**src/rtl/fetch_queue_unit.sv**
```systemverilog
// Fetch-to-decode queue: DEPTH-entry FIFO feeding a registered decode stage, 1-cycle bypass when empty.
// Fetch sees fetch_ready low only when full; a taken redirect flushes queue and output stage.
module fetch_queue_unit #(
    parameter int                    DATA_WIDTH   = 32,
    parameter int                    ADDRESS_BITS = 20,
    parameter int                    DEPTH        = 4,
    parameter logic [DATA_WIDTH-1:0] NOP          = 32'h00000013
) (
    input  logic                           clock,
    input  logic                           reset,
    input  logic                           stall,
    input  logic [ADDRESS_BITS-1:0]        inst_PC_fetch,
    input  logic [DATA_WIDTH-1:0]          instruction_fetch,
    input  logic                           icache_valid,
    input  logic [1:0]                     next_PC_select_execute,
    input  logic                           branch_execute,
    output logic                           fetch_ready,
    output logic [ADDRESS_BITS-1:0]        inst_PC_decode,
    output logic [DATA_WIDTH-1:0]          instruction_decode,
    output logic                           decode_valid,
    output logic [$clog2(DEPTH+1)-1:0]     occupancy
);

    localparam int PTR_W = $clog2(DEPTH);
    localparam int OCC_W = $clog2(DEPTH+1);

    logic [ADDRESS_BITS-1:0] r_pc_mem   [DEPTH];
    logic [DATA_WIDTH-1:0]   r_inst_mem [DEPTH];
    logic [PTR_W-1:0]        r_wr_ptr;
    logic [PTR_W-1:0]        r_rd_ptr;
    logic [OCC_W-1:0]        r_occ;
    logic [ADDRESS_BITS-1:0] r_pc_dec;
    logic [DATA_WIDTH-1:0]   r_inst_dec;
    logic                    r_dec_vld;

    logic w_flush;
    logic w_empty;
    logic w_advance;
    logic w_pop;
    logic w_bypass;
    logic w_push;
    logic w_write;

    assign w_flush = (next_PC_select_execute == 2'b11) |
                     (next_PC_select_execute == 2'b10) |
                     ((next_PC_select_execute == 2'b01) & branch_execute);

    assign fetch_ready = (r_occ != OCC_W'(DEPTH));
    assign w_empty     = (r_occ == '0);
    assign w_advance   = ~w_flush & ~stall;
    assign w_pop       = w_advance & ~w_empty;
    assign w_bypass    = w_advance & w_empty & icache_valid;
    assign w_push      = icache_valid & fetch_ready & ~w_flush;
    // A bypassed word goes straight to the output stage and never occupies a slot
    assign w_write     = w_push & ~w_bypass;

    always_ff @(posedge clock) begin
        if (reset || w_flush) begin
            r_wr_ptr <= '0;
            r_rd_ptr <= '0;
            r_occ    <= '0;
        end else begin
            if (w_write) r_wr_ptr <= r_wr_ptr + PTR_W'(1);
            if (w_pop)   r_rd_ptr <= r_rd_ptr + PTR_W'(1);
            r_occ <= r_occ + OCC_W'(w_write) - OCC_W'(w_pop);
        end
    end

    always_ff @(posedge clock) begin
        if (!reset && w_write) begin
            r_pc_mem[r_wr_ptr]   <= inst_PC_fetch;
            r_inst_mem[r_wr_ptr] <= instruction_fetch;
        end
    end

    always_ff @(posedge clock) begin
        if (reset || w_flush) begin
            r_pc_dec   <= '0;
            r_inst_dec <= NOP;
            r_dec_vld  <= 1'b0;
        end else if (!stall) begin
            if (!w_empty) begin
                r_pc_dec   <= r_pc_mem[r_rd_ptr];
                r_inst_dec <= r_inst_mem[r_rd_ptr];
                r_dec_vld  <= 1'b1;
            end else if (icache_valid) begin
                r_pc_dec   <= inst_PC_fetch;
                r_inst_dec <= instruction_fetch;
                r_dec_vld  <= 1'b1;
            end else begin
                r_pc_dec   <= '0;
                r_inst_dec <= NOP;
                r_dec_vld  <= 1'b0;
            end
        end
    end

    assign inst_PC_decode     = r_pc_dec;
    assign instruction_decode = r_inst_dec;
    assign decode_valid       = r_dec_vld;
    assign occupancy          = r_occ;

endmodule

```
**config.mk**
```make
export PLATFORM = ihp-sg13g2
export DESIGN_NAME = fetch_queue_unit
export DESIGN_NICKNAME = d
export VERILOG_FILES = /design/src/rtl/fetch_queue_unit.sv
export SDC_FILE = /design/constraint.sdc
export NUM_CORES = 1
export LEC_CHECK = 0
export ABC_AREA = 1
export BUFFER_PORTS_ARGS = -buffer_cell sg13g2_buf_4
export CORE_MARGIN = 17
export CORE_UTILIZATION = 45
export CTS_BUF_LIST = sg13g2_buf_4 sg13g2_buf_8 sg13g2_buf_16
export DETAILED_ROUTE_END_ITERATION = 7
export GPL_ROUTABILITY_DRIVEN = 0
export PLACE_DENSITY_LB_ADDON = 0.08
export SLEW_MARGIN = 20
export SYNTH_ARGS = -nofsm -noshare
export SYNTH_HDL_FRONTEND = slang
export SYNTH_SLANG_ARGS = --single-unit
```
**constraint.sdc**
```tcl
create_clock -name clock -period 1.05 [get_ports clock]
set_input_delay 0.1575 -clock clock [delete_from_list [all_inputs] [get_ports clock]]
set_output_delay 0.1575 -clock clock [all_outputs]
set_load 0.01 [all_outputs]
```
==> results.md, run 1 <==
* Status: finished, violations left
* Failing checks: negative setup slack
* Die Y at about 260 um
* Flop pwr share at a little under three fifths
* Row Count at 59
* ANT cells at 0
* Netlist cell types at 25
* RSZ-0062 raised after global routing: yes
* Initial Util at about 46%
* Clk Latency, worst-skew pair at just over 0.3 ns
* WHS at ~0.055 ns
* Leakage power at approximately 1300 nW
* Seq cells post-synth at 270
* CP Capture Type: register
* Core area at between 50000 and 60000 um2
* First drt pass iteration count at 4
* FMAX at ~0.76 GHz
* Post-DR wirelength/cell at 24.7 um
* Required @ worst endpoint at about 1.2 ns
* Die Wd at between 200 and 300 um
* # setup viols final at between 200 and 250
* Post-Syn Instances at about 1400
* Post-synth top area cell: dfrbpq_1
* CTS tree: built
* Comb power frac at about 7.3%
* Clock power frac at a little over a third
* DP Area at 28900 um2
* Clock tree buffer depth at 3
* Power Dens Cells at between 700 and 800 nW/um2
* Fin Clk Skew at between 0.008 and 0.009 ns
* Number of synthesis warnings at 1
* CTS clk-pin slew, worst paths at 0.03 ns
* Vias at between 10000 and 15000
* Crit path DAT at between 1 and 1.5 ns
* Max H-tree Level at 3
* Routed Antenna Nets at 0
* NumNets Final at ~2100
* MaxCap Viol Count at 0
* Total global-route track usage at between 9 and 10%
* Share of layout cells above drive strength 1 at between 20% and 30%
* Initial DRC Count at about 460
* Final Max Slew Viols at 0
* Worst vdd ir at approximately 0.034 V
* Net Sw Power at around 4.4 mW
* Taps Inserted at 0
* HP Class: in -> reg
* Largest net degree at the start of global routing at 9
* Fin crit share at 125%
* Hpwl dp at roughly 36000 um
* Layout area overhead at 49.1%
* I/O Pins at about 120
* Final Hold Vio Count at 0
* Gr ovfl total at 0
* Rel. slew slack at 89.4%
* Vias in the first global route at around 11000
* Sequential area share after synthesis at a little under three fifths
* Initial antenna violation count at 0
* Vias per cell at approximately 5.5
* Internal at between 20 and 25 mW
* Commonest cells post-synth: 366 x o21ai_1, 270 x dfrbpq_1, 245 x nand2_1
* IO Port Bufs at between 100 and 150
* Fin Setup TNS at -38.69 ns
* Root Buffer: buf_8
* CP max FO at 5
* Wirelength, routed at 50000 um
* Pre-CTS setup slack at -0.562 ns
* Switching power share of the total at around 17%
* Critical path type: reg -> reg
* Synth area leaders: dfrbpq_1 57%, o21ai_1 14%, nand2_1 7.6%
* Fin area at 34800 um2
* Post-route setup slack at -0.263 ns
* Startpoint types: register
* Max-fanout violation count at 0
* First-pass GRT wire length at approximately 76000 um
* Yosys top cell area share at 56.6%
* Worst-Margin Slew at about 0.27 ns
* Number of remaining DRC errors at 0
* Fin crit period at ~1.3 ns
* Die ar. at 68600 um2
* Mapped Avg Cell Area at 16.3 um2
* CTS Buf Count at 43
* Top_reg_cell synth: dfrbpq_1
* Cell area after synthesis at 23400 um2
* Clock sink count at 270
* Top-count cell post-synth: o21ai_1
==> layer usage <==
| metal | global-route usage, % | vias up | wire length [um] |
|---|---|---|---|
| Metal5 | 0 | - | 9 |
| Metal1 | - | 5931 | - |
| Metal2 | 22.8 | 5035 | 28100 |
| Metal3 | 14.7 | 129 | 21200 |
| Metal4 | 0.0125 | 2 | 636 |
==> final timing paths <==
check                           slack (ns)  depth (start not counted)                        start                        endpoint
worst max-delay path                 -0.26                         11      occupancy[2]$_SDFF_PP0_      r_inst_mem[0][8]$_DFFE_PP_
worst min register to register        0.28                          2  r_inst_mem[0][19]$_DFFE_PP_     r_inst_mem[0][19]$_DFFE_PP_
worst max register to register       -0.26                         11      occupancy[2]$_SDFF_PP0_      r_inst_mem[0][8]$_DFFE_PP_
worst min-delay path                  0.06                          3             inst_PC_fetch[9]  inst_PC_decode[9]$_SDFFE_PP0N_
==> final cells by class <==
class	instances	area (um2)
fillers	2316	15900
inverters	116	675
tie cells	270	1960
clock buffers	49	2030
repair buffers	382	7880
flip-flops and latches	270	13200
clock inverters	1	7.26
multi-input cells	939	9050
==> registers in the layout (all words and copies together) (netlist names), named ones only <==
signal              count
decode_valid            1
r_wr_ptr                2
instruction_decode     32
occupancy               3
inst_PC_decode         20
r_inst_mem            128
r_rd_ptr                2
r_pc_mem               80
==> layout by cell type (no fill, tap or decap), types with 2 or more instances in the layout <==
master,netlist,routed
o21ai_1,366,366
tiehi,1,270
dfrbpq_1,270,265
nand2_1,245,134
buf_4,7,127
buf_16,0,118
nand2_2,4,115
inv_1,112,106
a21oi_2,0,89
buf_1,46,83
buf_8,27,81
a21oi_1,156,67
nand2b_1,52,52
nor2_1,39,38
nand3_1,34,34
a21o_1,26,26
buf_2,30,22
inv_2,2,6
nor2_2,4,5
dfrbpq_2,0,5
inv_4,2,4
nor3_2,0,3
xnor2_1,2,2
nor3_1,5,2
==> what timing repair did <==
action                                  CTS  global route
pin swaps                                24            63
hold buffers                              0             0
endpoints found under the setup margin  258           266
setup buffers                            27            20
gates resized for setup                 224           218
==> critical path: stages (launching register included) <==
cell and delay [ns]:
dfrbpq_2 0.19, inv_2 0.03, nor3_2 0.03, nor2_2 0.06
nand2_2 0.08, nor2_2 0.10, buf_8 0.10, nand3_1 0.15
buf_8 0.15, buf_16 0.09, buf_16 0.07, o21ai_1 0.11
==> power by group through the flow <==
stage / Combinational, mW / Sequential (mW) / Clock [mW]
floorplan: 0.975 / 15.2 / 0
global placement: 1.53 / 15.3 / 0
detailed placement: 1.57 / 15.3 / 0
CTS: 1.68 / 15.2 / 9.39
global route: 2.13 / 15.3 / 9.77
finish: 1.93 / 15.2 / 9.31
==> per-stage QoR <==
| step | total power [mW] | util, % | std cells |
|---|---|---|---|
| floorplan | 16.2 | - | 1705 |
| global placement | 16.8 | 56.8 | 1940 |
| detailed placement | 16.9 | 56.9 | 1942 |
| CTS | 26.3 | 65.2 | 2013 |
| global route | 27.2 | 68.7 | 2027 |
| finish | 26.5 | 68.7 | 2027 |
==> logic make-up (layout without fill, tap and decap cells) <==
logic type / count (synthesis) / after routing / share of synthesized area [%]
flops: 270 / 270 / 56.6
simple gates: 387 / 387 / 12.9
buf+inv: 226 / 548 / 8.52
other cells: 1 / 270 / 0.0311
compound gates: 549 / 549 / 21.7
xor+xnor: 3 / 3 / 0.186
(Power assumes the default switching activity.)
==> run 2: changes to the inputs <==
--- a/config.mk
+++ b/config.mk
@@ -7,8 +7,11 @@
 export LEC_CHECK = 0
 export ABC_AREA = 1
 export BUFFER_PORTS_ARGS = -buffer_cell sg13g2_buf_4
+export CAP_MARGIN = 30
+export CELL_PAD_IN_SITES_DETAIL_PLACEMENT = 1
+export CELL_PAD_IN_SITES_GLOBAL_PLACEMENT = 1
 export CORE_MARGIN = 17
-export CORE_UTILIZATION = 45
+export CORE_UTILIZATION = 43
 export CTS_BUF_LIST = sg13g2_buf_4 sg13g2_buf_8 sg13g2_buf_16
 export DETAILED_ROUTE_END_ITERATION = 7
 export GPL_ROUTABILITY_DRIVEN = 0
==> run 2 against run 1 <==
  * The flow still finishes with violations (negative setup slack)
  * Clock power grew 0.9%
  * Combinational power grew 4%
  * Clock skew grew 0.0024 ns
  * Die area grew 4.0%
  * Register-to-register slack lost 0.14 ns
  * Design area grew 0.67%
  * First-iteration DRC count shrank 5.4%
  * Core utilization shrank 3.3 points
  * Largest power group unchanged
==> results.md, run 2 (same netlist as run 1, synthesis figures left out) <==
* HP Class: in -> reg
* Worst Setup EP: r_inst_mem[0][21]$_DFFE_PP_
* Hold depth at 3 (unchanged)
* Most frequent cells in the layout: 366 x o21ai_1, 270 x tiehi, 265 x dfrbpq_1
* CTS Buf Count at 43 (unchanged)
* Routed Antenna Nets at 0 (unchanged)
* Number of remaining DRC errors at 0 (unchanged)
* Core area at 53700 um2 (+5.8%)
* Largest Register: r_inst_mem
* Slowest-stage cell, CP: dfrbpq_2
* Total power at 26.6 mW (+0.62%)
* Layout Cells excl Fill at 2045 (+0.89%)
* Placed insts at 1954 (+0.62%)
* Initial Util at 43.5% (-2.5 points)
* CP Depth at 11 (unchanged)
* CTS tree: built
* Taps Inserted at 0 (unchanged)
* Crit path max-delay family: simple AND/OR/NAND/NOR gates
* Final Max Slew Viols at 0 (unchanged)
* Hold-fix buffers at CTS at 0 (unchanged)
* Row Count at 61 (+3.4%)
* CP Capture Type: register
* RR Startpoint: occupancy[2]$_SDFF_PP0_
* Die Wd at 267 um (+2.0%)
* Post-DR wirelength/cell at 27.9 um (+13%)
* Multi-input gate area in the final layout at 8860 um2 (-2.1%)
* Critical path type: reg -> reg
* Required @ worst endpoint at 1.19 ns (-0.03 ns)
* Share of layout cells above drive strength 1 at 26.9% (-1.5 points)
* Vias per cell at 5.62 (+2.7%)
* Rel. slew slack at 88.5% (-0.95 points)
* Register Area at 13200 um2 (unchanged)
* Wirelength, routed at 57000 um (+14%)
* Leakage power at 1270 nW (-3.9%)
* CP max FO at 8 (+3)
* Largest net degree at the start of global routing at 9 (unchanged)
* ANT cells at 0 (unchanged)
* Hpwl dp at 39600 um (+9.8%)
* Worst-Margin Slew at 0.289 ns (+0.0237 ns)
* Cell count of the worst reg-to-reg path at 11 (unchanged)
* RR Endpoint: r_inst_mem[0][21]$_DFFE_PP_
* I/O Pins at 116 (unchanged)
* WHS at 0.0520 ns (-0.00310 ns)
* Initial antenna violation count at 0 (unchanged)
* Clock tree buffer depth at 3 (unchanged)
* First-pass GRT wire length at 85700 um (+13%)
* Fin area at 35100 um2 (+0.67%)
* # setup viols final at 269 (+21%)
* Crit path DAT at 1.60 ns (+0.12 ns)
* Failing checks: negative setup slack
* FMAX at 0.687 GHz (-9.7%)
* CP peak stage delay at 0.20 ns (about the same)
* DP Area at 29100 um2 (+0.69%)
* Final Hold Vio Count at 0 (unchanged)
* RSZ-0062 raised after global routing: yes
* Max H-tree Level at 3 (unchanged)
* Die ar. at 71300 um2 (+4.0%)
* Buffers & Inverters on Critical Path at 5 (unchanged)
* NumNets Final at 2099 (+0.86%)
* Fin crit period at 1.45 ns (+0.142 ns)
* Worst vdd ir at 0.0112 V (-67%)
* Fin Setup TNS at -60.53 ns (-21.85 ns)
* Layout area overhead at 50.1%
* IO Port Bufs at 115 (unchanged)
* Vias at 11502 (+3.6%)
* Clk Latency, worst-skew pair at 0.31 ns (about the same)
* Fin Clk Skew at 0.0107 ns (+0.00236 ns)
* Power Dens Cells at 759 nW/um2 (about the same)
* Fin crit share at 139% (+14 points)
* Fill count at 3267 (+41%)
* Vias in the first global route at 12140 (+6.8%)
* Final core occ at 65.3% (-3.3 points)
* MaxCap Viol Count at 0 (unchanged)
* Gr ovfl total at 0 (unchanged)
* Root Buffer: buf_8
* Pre-CTS setup slack at -0.306 ns (+0.256 ns)
* Worst setup startpoint: occupancy[2]$_SDFF_PP0_
* Status: finished, violations left
* Max reg flops at 128 (unchanged)
* Crit-path cells: inv_2 > nor3_2 > nor2_2 > nand2_2 > nor2_2 > buf_2 > nand3_1 > buf_8 > buf_16 > buf_16 > o21ai_1
* Post-route setup slack at -0.405 ns (-0.142 ns)
* Total global-route track usage at 10.0% (+0.81 points)
* Max-fanout violation count at 0 (unchanged)
* Initial DRC Count at 438 (-5.4%)
* CTS clk-pin slew, worst paths at 0.03 ns (about the same)
* Most common cell after layout, fill and taps aside: o21ai_1
* First drt pass iteration count at 4 (unchanged)
* Startpoint types: register
* Die Y at 267 um (+2.0%)
* R2R Setup Slk at -0.40 ns (-0.14 ns)
* Clock sink count at 270 (unchanged)
## run 2: layer usage
metal | wire length [um] | part of all wire [%] | track usage [%]
Metal2 | 33600 | 59 | 26.5
Metal3 | 22800 | 40 | 14.8
Metal4 | 708 | 1.2 | 0.0301
Metal5 | 7 | 0.012 | 0
## run 2: layout make-up
| class | instances | share of cell area, % |
|---|---|---|
| Timing Repair Buffer | 400 | 23.7 |
| Tie cell | 270 | 5.59 |
| Multi-Input combinational cell | 939 | 25.3 |
| Clock inverter | 1 | 0.0207 |
| Sequential cell | 270 | 37.7 |
| Clock buffer | 49 | 5.78 |
| Inverter | 116 | 1.91 |
## run 2: what timing repair did
| item | 4_1_cts | 5_1_grt |
|---|---|---|
| setup buffers | 27 | 24 |
| pin swaps | 35 | 52 |
| gates resized for setup | 281 | 121 |
| setup endpoints to repair | 263 | 266 |
## run 2: worst min-delay path by stage
stage,from,endpoint
detailed placement,r_inst_mem[1][5]$_DFFE_PP_,r_inst_mem[1][5]$_DFFE_PP_
floorplan,r_inst_mem[0][16]$_DFFE_PP_,r_inst_mem[0][16]$_DFFE_PP_
CTS,instruction_fetch[17],instruction_decode[17]$_SDFFE_PP0N_
global placement,r_pc_mem[1][11]$_DFFE_PP_,r_pc_mem[1][11]$_DFFE_PP_
global route,inst_PC_fetch[12],inst_PC_decode[12]$_SDFFE_PP0N_
finish,instruction_fetch[8],instruction_decode[8]$_SDFFE_PP0N_
## run 2: report_power, final
group / total, mW / switching [mW] / internal, mW
combinational: 2.01 / 1.07 / 0.937
sequential: 15.2 / 0.296 / 14.9
clock: 9.39 / 3.25 / 6.15
total: 26.6 / 4.61 / 22.0
## run 2: worst register-to-register path, stage delays in order, from the launching register on
cell	delay, ns
dfrbpq_2	0.20
inv_2	0.04
nor3_2	0.04
nor2_2	0.09
nand2_2	0.10
nor2_2	0.10
buf_2	0.10
nand3_1	0.15
buf_8	0.14
buf_16	0.10
buf_16	0.08
o21ai_1	0.15
